==> config.mk <==
export PLATFORM = asap7
export DESIGN_NAME = datapath_mem_responder_flat
export DESIGN_NICKNAME = d
export VERILOG_FILES = /design/src/rtl/cpu_types_pkg.sv /design/src/rtl/datapath_mem_responder_if.sv /design/src/rtl/access_timer.sv /design/src/rtl/datapath_mem_responder.sv /design/src/flat_wrapper.sv
export SDC_FILE = /design/constraint.sdc
export NUM_CORES = 1
export LEC_CHECK = 0
export ABC_AREA = 1
export BUFFER_PORTS_ARGS = -buffer_cell BUFx2_ASAP7_75t_R
export CORE_MARGIN = 1
export CORE_UTILIZATION = 41
export CORNER = BC
export DETAILED_ROUTE_END_ITERATION = 6
export HOLD_SLACK_MARGIN = 5.0
export PLACE_DENSITY_LB_ADDON = 0.05
export SKIP_LAST_GASP = 1
export SYNTH_ARGS = -nofsm -noshare
export SYNTH_HDL_FRONTEND = slang
export SYNTH_SLANG_ARGS = --single-unit
==> constraint.sdc <==
# times in ps, capacitances in fF
create_clock -name CLK -period 290 [get_ports CLK]
set_clock_uncertainty 15 [all_clocks]
set_input_delay 29 -clock CLK [delete_from_list [all_inputs] [get_ports CLK]]
set_output_delay 29 -clock CLK [all_outputs]
set_load 5 [all_outputs]
==> src/rtl/cpu_types_pkg.sv <==
// Shared CPU-side types for the datapath<->memory responder.
// Latency: n/a (types and constants only).
// Backpressure: n/a.
package cpu_types_pkg;

  typedef logic [31:0] word_t;

  typedef enum logic [2:0] {
    IDLE,
    DACC,
    IACC,
    RESP,
    HALTED
  } memrsp_state_t;

  typedef enum logic [1:0] {
    OP_IREAD,
    OP_DREAD,
    OP_DWRITE
  } memrsp_op_t;

  localparam int    MEMRSP_TIMEOUT  = 16;
  localparam word_t MEMRSP_BAD_WORD = 32'hBAD1BAD1;

  // The RAM is word organised; byte offset bits never reach it.
  function automatic word_t word_align(input word_t addr);
    return {addr[31:2], 2'b00};
  endfunction

endpackage

==> src/rtl/datapath_mem_responder_if.sv <==
// Datapath request/response bundle plus the backing-RAM port.
// Latency: n/a (wires only).
// Backpressure: requests are levels held until the matching hit pulse.
interface datapath_mem_responder_if;

  logic        halt;
  logic        imemREN;
  logic [31:0] imemaddr;
  logic        dmemREN;
  logic        dmemWEN;
  logic [31:0] dmemaddr;
  logic [31:0] dmemstore;
  logic        ihit;
  logic        dhit;
  logic [31:0] imemload;
  logic [31:0] dmemload;
  logic        ram_ren;
  logic        ram_wen;
  logic [31:0] ram_addr;
  logic [31:0] ram_store;
  logic [31:0] ram_load;
  logic        ram_ready;
  logic        halted;
  logic        timeout_err;

  // Datapath + RAM side (drives requests and RAM responses).
  modport master (
    output halt, imemREN, imemaddr, dmemREN, dmemWEN, dmemaddr, dmemstore,
    output ram_load, ram_ready,
    input  ihit, dhit, imemload, dmemload, ram_ren, ram_wen, ram_addr, ram_store,
    input  halted, timeout_err
  );

  // Responder side.
  modport slave (
    input  halt, imemREN, imemaddr, dmemREN, dmemWEN, dmemaddr, dmemstore,
    input  ram_load, ram_ready,
    output ihit, dhit, imemload, dmemload, ram_ren, ram_wen, ram_addr, ram_store,
    output halted, timeout_err
  );

endinterface

==> src/rtl/access_timer.sv <==
// Per-access cycle counter; expired flags the last permitted cycle (TIMEOUT-1).
// Latency: count visible the cycle after enable; expired is combinational on count.
// Backpressure: none; holds at the expiry value until cleared.
module access_timer #(
  parameter int TIMEOUT = 16
) (
  input  logic clk,
  input  logic rst,
  input  logic clr,
  input  logic en,
  output logic expired
);

  localparam int W = (TIMEOUT > 2) ? $clog2(TIMEOUT) : 1;

  logic [W-1:0] count;

  // Count access cycles; cleared whenever no access is in flight.
  always_ff @(posedge clk) begin
    if (rst || clr) begin
      count <= '0;
    end else if (en && !expired) begin
      count <= count + W'(1);
    end
  end

  assign expired = (count == W'(TIMEOUT - 1));

endmodule

==> src/rtl/datapath_mem_responder.sv <==
// Serialises fetch/load/store requests onto one RAM port, returns one-cycle ihit/dhit.
// Latency: request sampled in IDLE, RAM enables next cycle, hit the cycle after ram_ready.
// Backpressure: requests wait while busy; aborts after TIMEOUT cycles; halt blocks all traffic.
module datapath_mem_responder
  import cpu_types_pkg::*;
#(
  parameter int    TIMEOUT  = MEMRSP_TIMEOUT,
  parameter word_t BAD_WORD = MEMRSP_BAD_WORD
) (
  input logic                    CLK,
  input logic                    RST,
  datapath_mem_responder_if.slave bus
);

  memrsp_state_t state, state_nxt;
  memrsp_op_t    acc_op, new_op;
  word_t         acc_addr, acc_store;
  word_t         imemload_q, dmemload_q;
  logic          terr_q;
  logic          start_acc;
  logic          in_acc;
  logic          expired;

  assign in_acc = (state == DACC) || (state == IACC);

  access_timer #(.TIMEOUT(TIMEOUT)) u_timer (
    .clk     (CLK),
    .rst     (RST),
    .clr     (!in_acc),
    .en      (in_acc),
    .expired (expired)
  );

  // State register.
  always_ff @(posedge CLK) begin
    if (RST) begin
      state <= IDLE;
    end else begin
      state <= state_nxt;
    end
  end

  // Next state: data beats fetch; RESP never samples new requests.
  always_comb begin
    state_nxt = state;
    start_acc = 1'b0;
    new_op    = OP_IREAD;
    case (state)
      IDLE: begin
        if (bus.halt) begin
          state_nxt = HALTED;
        end else if (bus.dmemWEN || bus.dmemREN) begin
          state_nxt = DACC;
          start_acc = 1'b1;
          new_op    = bus.dmemWEN ? OP_DWRITE : OP_DREAD;
        end else if (bus.imemREN) begin
          state_nxt = IACC;
          start_acc = 1'b1;
          new_op    = OP_IREAD;
        end
      end
      DACC, IACC: begin
        if (bus.ram_ready || expired) begin
          state_nxt = RESP;
        end
      end
      RESP:    state_nxt = bus.halt ? HALTED : IDLE;
      HALTED:  state_nxt = HALTED;
      default: state_nxt = IDLE;
    endcase
  end

  // Request latch, load registers and sticky timeout flag.
  always_ff @(posedge CLK) begin
    if (RST) begin
      acc_op     <= OP_IREAD;
      acc_addr   <= '0;
      acc_store  <= '0;
      imemload_q <= '0;
      dmemload_q <= '0;
      terr_q     <= 1'b0;
    end else begin
      if (start_acc) begin
        acc_op    <= new_op;
        acc_addr  <= word_align((new_op == OP_IREAD) ? bus.imemaddr : bus.dmemaddr);
        acc_store <= bus.dmemstore;
      end
      if (in_acc) begin
        if (bus.ram_ready) begin
          if (acc_op == OP_IREAD) begin
            imemload_q <= bus.ram_load;
          end else if (acc_op == OP_DREAD) begin
            dmemload_q <= bus.ram_load;
          end
        end else if (expired) begin
          // A timed-out store has no load value to return.
          if (acc_op == OP_IREAD) begin
            imemload_q <= BAD_WORD;
          end else if (acc_op == OP_DREAD) begin
            dmemload_q <= BAD_WORD;
          end
          terr_q <= 1'b1;
        end
      end
    end
  end

  assign bus.ram_ren     = in_acc && (acc_op != OP_DWRITE);
  assign bus.ram_wen     = in_acc && (acc_op == OP_DWRITE);
  assign bus.ram_addr    = in_acc ? acc_addr  : '0;
  assign bus.ram_store   = in_acc ? acc_store : '0;
  assign bus.ihit        = (state == RESP) && (acc_op == OP_IREAD);
  assign bus.dhit        = (state == RESP) && (acc_op != OP_IREAD);
  assign bus.imemload    = imemload_q;
  assign bus.dmemload    = dmemload_q;
  assign bus.halted      = (state == HALTED);
  assign bus.timeout_err = terr_q;

endmodule

==> src/flat_wrapper.sv <==
// flat-port wrapper written by rule: the top's interface ports become plain ports
module datapath_mem_responder_flat import cpu_types_pkg::*;
#(
  parameter int    TIMEOUT  = MEMRSP_TIMEOUT,
  parameter word_t BAD_WORD = MEMRSP_BAD_WORD
)
  (CLK, RST, bus_halt, bus_imemREN, bus_imemaddr, bus_dmemREN, bus_dmemWEN, bus_dmemaddr, bus_dmemstore, bus_ram_load, bus_ram_ready, bus_ihit, bus_dhit, bus_imemload, bus_dmemload, bus_ram_ren, bus_ram_wen, bus_ram_addr, bus_ram_store, bus_halted, bus_timeout_err);
  datapath_mem_responder_if bus_i ();
  input logic CLK;
  input logic RST;
  input wire logic [$bits(bus_i.halt)-1:0] bus_halt;
  input wire logic [$bits(bus_i.imemREN)-1:0] bus_imemREN;
  input wire logic [$bits(bus_i.imemaddr)-1:0] bus_imemaddr;
  input wire logic [$bits(bus_i.dmemREN)-1:0] bus_dmemREN;
  input wire logic [$bits(bus_i.dmemWEN)-1:0] bus_dmemWEN;
  input wire logic [$bits(bus_i.dmemaddr)-1:0] bus_dmemaddr;
  input wire logic [$bits(bus_i.dmemstore)-1:0] bus_dmemstore;
  input wire logic [$bits(bus_i.ram_load)-1:0] bus_ram_load;
  input wire logic [$bits(bus_i.ram_ready)-1:0] bus_ram_ready;
  output wire logic [$bits(bus_i.ihit)-1:0] bus_ihit;
  output wire logic [$bits(bus_i.dhit)-1:0] bus_dhit;
  output wire logic [$bits(bus_i.imemload)-1:0] bus_imemload;
  output wire logic [$bits(bus_i.dmemload)-1:0] bus_dmemload;
  output wire logic [$bits(bus_i.ram_ren)-1:0] bus_ram_ren;
  output wire logic [$bits(bus_i.ram_wen)-1:0] bus_ram_wen;
  output wire logic [$bits(bus_i.ram_addr)-1:0] bus_ram_addr;
  output wire logic [$bits(bus_i.ram_store)-1:0] bus_ram_store;
  output wire logic [$bits(bus_i.halted)-1:0] bus_halted;
  output wire logic [$bits(bus_i.timeout_err)-1:0] bus_timeout_err;
  assign bus_i.halt = bus_halt;
  assign bus_i.imemREN = bus_imemREN;
  assign bus_i.imemaddr = bus_imemaddr;
  assign bus_i.dmemREN = bus_dmemREN;
  assign bus_i.dmemWEN = bus_dmemWEN;
  assign bus_i.dmemaddr = bus_dmemaddr;
  assign bus_i.dmemstore = bus_dmemstore;
  assign bus_i.ram_load = bus_ram_load;
  assign bus_i.ram_ready = bus_ram_ready;
  assign bus_ihit = bus_i.ihit;
  assign bus_dhit = bus_i.dhit;
  assign bus_imemload = bus_i.imemload;
  assign bus_dmemload = bus_i.dmemload;
  assign bus_ram_ren = bus_i.ram_ren;
  assign bus_ram_wen = bus_i.ram_wen;
  assign bus_ram_addr = bus_i.ram_addr;
  assign bus_ram_store = bus_i.ram_store;
  assign bus_halted = bus_i.halted;
  assign bus_timeout_err = bus_i.timeout_err;
  datapath_mem_responder #(.TIMEOUT(TIMEOUT), .BAD_WORD(BAD_WORD)) u_core (.CLK(CLK), .RST(RST), .bus(bus_i));
endmodule
* Yosys cells after proc, flatten, opt, wreduce, memory -nomap -nowiden
Cells that the tools add are included.
** Word-level totals
- Register bits after elaboration :: 136
- Output and inout port bits :: 134
- Input port bits :: 135
** Operators by class
- Reductions and logical operators :: 21
- Muxes and demuxes :: 27
- Add/sub/neg operators :: 1
- Bitwise gates (word level) :: 2
- Equality and inequality tests :: 10
** Operators with widths (number)
- 2-to-1 mux 32 bit :: 13
- 2-to-1 mux 3 bit :: 5
- one-hot mux 3 bit (4 select lines) :: 1
- 2-to-1 mux 2 bit :: 4
- equality test 3 x 2 -> 1 bit, second input constant :: 2
- AND reduction 3 bit :: 2
- logical AND 1 bit :: 5
- adder 4 x 1 -> 4 bit, second input constant :: 1
- equality test 4 bit, second input constant :: 1
- logical NOT 2 bit :: 2
- logical OR 1 bit :: 4
- 2-to-1 mux 1 bit :: 4
- inequality test 4 x 3 -> 1 bit, second input constant :: 1
- AND reduction 4 bit :: 1
- nonzero test 2 bit :: 2
- equality test 3 x 1 -> 1 bit, second input constant :: 1
- equality test 3 bit, second input constant :: 1
- logical NOT 3 bit :: 1
- equality test 2 x 1 -> 1 bit, second input constant :: 1
- equality test 2 bit, second input constant :: 1
- logical NOT 1 bit :: 2
- inequality test 2 x 1 -> 1 bit, second input constant :: 1
- inequality test 2 bit, second input constant :: 1
- NOT 1 bit :: 2
- 2 further kinds :: 2

* Logic depth before layout (Yosys ltp)
- Depth after elaboration :: 6
- Gate-level depth with buffers :: 9
- Mapped depth without buffers :: 7

* Hierarchy
Synthesis repeated with hierarchy kept, for this count alone.
** Second synthesis, totals
- Cell total of the unflattened synthesis :: 909
- Area, all modules :: 114.672 um^2
** Modules (own cells, without submodules)
- datapath_mem_responder :: instances 1, area each 111.100 um^2, cells an instance 882
- access_timer :: instances 1, area each 3.572 um^2, cells an instance 27

* Worst setup path before layout
Ideal clock, no wire load.
- Path type :: reg2out
- Start point :: reg u_core.state[1]
- End point :: out bus_ram_addr[22]
- Buffers on the path :: 2
- Path slack :: 68.3 ps
- Arrival :: 177.7 ps
- Cell stages (with the launch flop) :: 7
- Path through :: DFFHQNx1 > NOR2x2 > INVx1 > NAND2x1 > BUFx2 > BUFx3 > NOR2x1
** On the way
- Cells in the longest elaborated chain, start to end :: 3
- Elaborated cells between the ends (all ways) :: 4
- Those cells by class :: eq/ne: 2; mux: 1; reduce/logical: 1
** Ends and longest elaborated chain
- start: declaration :: RTL line datapath_mem_responder.sv:15 : memrsp_state_t state, state_nxt;
- start signal: assignment :: RTL line datapath_mem_responder.sv:39 : state <= state_nxt;
- equality test 3 x 1 -> 1 bit / equality test 3 x 2 -> 1 bit (equally long branches) :: RTL line datapath_mem_responder.sv:24 : assign in_acc = (state == DACC) || (state == IACC);
- logical OR 1 bit * :: RTL line datapath_mem_responder.sv:24
- 2-to-1 mux 32 bit * :: RTL line datapath_mem_responder.sv:110 : assign bus.ram_addr = in_acc ? acc_addr : '0;
- end: declaration :: RTL line flat_wrapper.sv:26 : output wire logic [$bits(bus_i.ram_addr)-1:0] bus_ram_addr;
Mark *: on every way between the ends. The rest lies on a longest branch, timed or not.

* Final worst setup path
- Start point :: reg u_core.acc_op[0]
- End point :: out bus_ihit
** On the way
- Cells in the longest elaborated chain, start to end :: 2
** Ends and longest elaborated chain
- start: declaration :: RTL line datapath_mem_responder.sv:16 : memrsp_op_t acc_op, new_op;
- start signal: assignment :: RTL line datapath_mem_responder.sv:84 : acc_op <= new_op;
- logical NOT 2 bit :: RTL line datapath_mem_responder.sv:112 : assign bus.ihit = (state == RESP) && (acc_op == OP_IREAD);
- logical AND 1 bit :: RTL line datapath_mem_responder.sv:112
- end: declaration :: RTL line flat_wrapper.sv:20 : output wire logic [$bits(bus_i.ihit)-1:0] bus_ihit;
No other way between the ends.

==> out/qor.yml <==
run_status: "finished clean"
m4WireLength_um: 279
synth-seq-area-share: 0.354
timing_hold_violations_final: 0
crit_chain: "AND2x2 > INVx4 > NOR2x1 > BUFx2"
detail_route.wl_per_cell_um: 1.76
worst_hold_slack_ps: 6.92
cts.root.buffer_cell: "BUFx4"
worst-setup-path-type: "reg2out"
fp.dieH_um: 18.5
detail_route.wirelength.m2_mm: 1.08
synth_top_cell_by_area: "DFFHQNx1"
synthesis.yosys.warnings: 1
critical_path_required_ps: 246
post-route-drc-count: 0
cap_violations: 0
share_comb_of_total_power: 0.415
num_vias: 9710
min_path_type: "in2reg"
die_w_um: 18.5
worst_hold_path.endpoint: "u_core.acc_op[1]"
fin_area_sq_um: 165
leakage_nw: 101
synth.avg_cell_area_sq_um: 0.130
m3_wirelength_mm: 1.32
r2r_start: "u_core.state[1]"
io_pins: 269
timing.critical_path.arrival_ps: 233
grt_usage: 0.0959
antenna-diode-count: 0
clk-insertion-delay-late_ps: 62
grt_pass1_vias: 9014
clock_slew_at_reported_path_ffs_ps: 11
floorplan.initialDensity: 0.419
r2r_slack_ps: 24
first_iter_violations: 223
drt-total-wl_mm: 2.83
worst_pin_slew_ps: 163
biggest_area_contributors_in_the_synthesized_netlist: "DFFHQNx1 (35%), AOI21x1 (14%), NAND3x1 (9.2%)"
final-max-slew-violation-count: 0
timing.rr.end: "u_core.acc_addr[17]"
grt_pass1_wl_mm: 4.30
setup-tns-final_ps: 0
cts_made_buffers: 17
cp_max_delay_cell: "DFFHQNx1"
drt_first_pass_iters: 4
max-clock-path-buffers: 2
postSynthRegisterBits: 136
worstHoldPathCells: 4
post-synth-top-area-fraction: 0.354
number_of_buffers_inserted_by_port_buffering: 262
grt_max_degree: 54
category_of_the_worst_setup_path_launch_point: "register"
synth.lib_cells_used.distinct: 22
overall_power_consumption_mw: 3.19
setup_viol_count_final: 0
row_cnt: 60
seq_power_share: 0.309
core_region_area_sq_um: 267
area_added_between_synthesis_and_finish_pct: 47.4
timing.critical_path.fanout_max: 17
drt-vias-per-instance: 6.03
power.ir.vdd_worst_mv: 7.39
mostFrequentLayoutCell: "BUFx2"
ant_nets: 0
power.share.switching: 0.370
maximum_operating_frequency_mhz: 3610
intPower_mw: 2.01
htree_num_levels: 4
cp-end-kind: "output pin"
path_delay_family: "simple AND/OR/NAND/NOR gates"
timing.final.crit_period_ps: 277
synthesis.instances: 858
die-area_sq_um: 343
tritoncts: "built"
synth.cell_area_sq_um: 112
clock_power_share: 0.277
p_per_cell_area_nw_per_um2: 19400
finalWeightedCongestion: 0.539
gr-total-overflow: 0
numClockSinks: 136
worst_hold_startpoint: "bus_dmemWEN"
rsz0062_at_grt: "no"
layout.cells.most_common_list: "BUFx2 (645), AOI21x1 (133), DFFHQNx1 (133)"
total_half_perimeter_wirelength_after_legalization_and_detailed_placement_mm: 1.82
total_switching_power_mw: 1.18
ff2ff_path_depth: 10
worst-path-buf-inv: 2
design.final.nets: 1613
timing.slew.headroom: 0.491
placed_cell_area_sq_um: 130
critical_path.max_stage_delay_ps: 50
post-route-period-util: 0.954
share_of_layout_cells_above_drive_strength_1: 0.533
## layer usage
layer	track usage	up-vias	part of all wire
M3	0.181	477	0.47
M6	0	0	0
M1	-	4054	-
M4	0.0485	152	0.099
M5	0.0370	0	0.054
M7	0	-	0
M2	0.207	5027	0.38
## worst min-delay path, delay by kind of cell
family | cells | cell delay (ps)
AO/OA/AOI/OAI | 1 | 13
buffers and inverters | 3 | 51
## stage by stage
| step | utilization | setup WS (ps) | instances |
|---|---|---|---|
| floorplan | - | 68.3 | 859 |
| global placement | 0.485 | 36.7 | 1187 |
| detailed placement | 0.485 | 36.8 | 1187 |
| CTS | 0.579 | 5.33 | 1470 |
| global route | 0.618 | 2.96 | 1610 |
| finish | 0.618 | 13.3 | 1610 |
## power groups by stage
| stage | clock network (mW) | registers, mW | logic, mW |
|---|---|---|---|
| finish | 0.883 | 0.987 | 1.32 |
| global route | 0.916 | 0.992 | 1.38 |
| CTS | 0.894 | 0.989 | 1.27 |
| detailed placement | 0 | 1.01 | 1.10 |
| global placement | 0 | 1.01 | 1.10 |
| floorplan | 0 | 1.00 | 0.983 |
## how the worst max path moves through the flow
stage                     start                 endpoint  slack, ps  depth (start not counted)
4_1_cts         u_core.state[1]         bus_ram_store[1]          5                          6
5_1_grt        u_core.acc_op[0]                 bus_ihit          3                          4
3_5_place_dp    u_core.state[1]  u_core.bus.dmemload[23]         37                          7
6_report       u_core.acc_op[0]                 bus_ihit         13                          4
3_3_place_gp    u_core.state[1]  u_core.bus.dmemload[28]         37                          7
2_1_floorplan   u_core.state[1]         bus_ram_addr[22]         68                          6
## state kept, by name (all words and copies together), names as in the netlist
name / flops
u_core.acc_store: 32
u_core.bus.dmemload: 32
u_core.bus.imemload: 32
u_core.acc_addr: 30
u_core.u_timer.count: 4
u_core.state: 3
u_core.acc_op: 2
u_core.bus.timeout_err: 1
## synth_stat cells (all sizes together)
library cell and number:
DFFHQN 136, NAND3 64, OA21 34, AO22 1, AND3 4, AOI21 133
TIELO 1, INV 85, NOR2 110, OAI21 66, AND2 17, NAND2 16
OR2 18, BUF 79, AO21 94
## kinds of logic after synthesis
| group | synth area share |
|---|---|
| buffers and inverters | 0.108 |
| other | 0.000391 |
| flip-flops | 0.354 |
| AND/OR/NAND/NOR | 0.224 |
| AO/OA/AOI/OAI | 0.313 |
## layout make-up
cell class              instances  area (sq um)
repair buffers                679          50.9
multi-input cells             557          60.3
well taps                     120          3.50
clock inverters                 7          1.15
clock buffers                  24          5.50
fillers                      1422           102
inverters                      85          3.79
flip-flops and latches        136          39.7
tie cells                       2        0.0875
## repair_timing
item,CTS,global route
cloned,0,0
resized for setup,2,3
pin swaps,1,0
setup buffers,3,5
endpoints found under the setup margin,55,37
endpoints found under the hold margin,132,131
hold buffers,249,135
(Power assumes the default switching activity.)
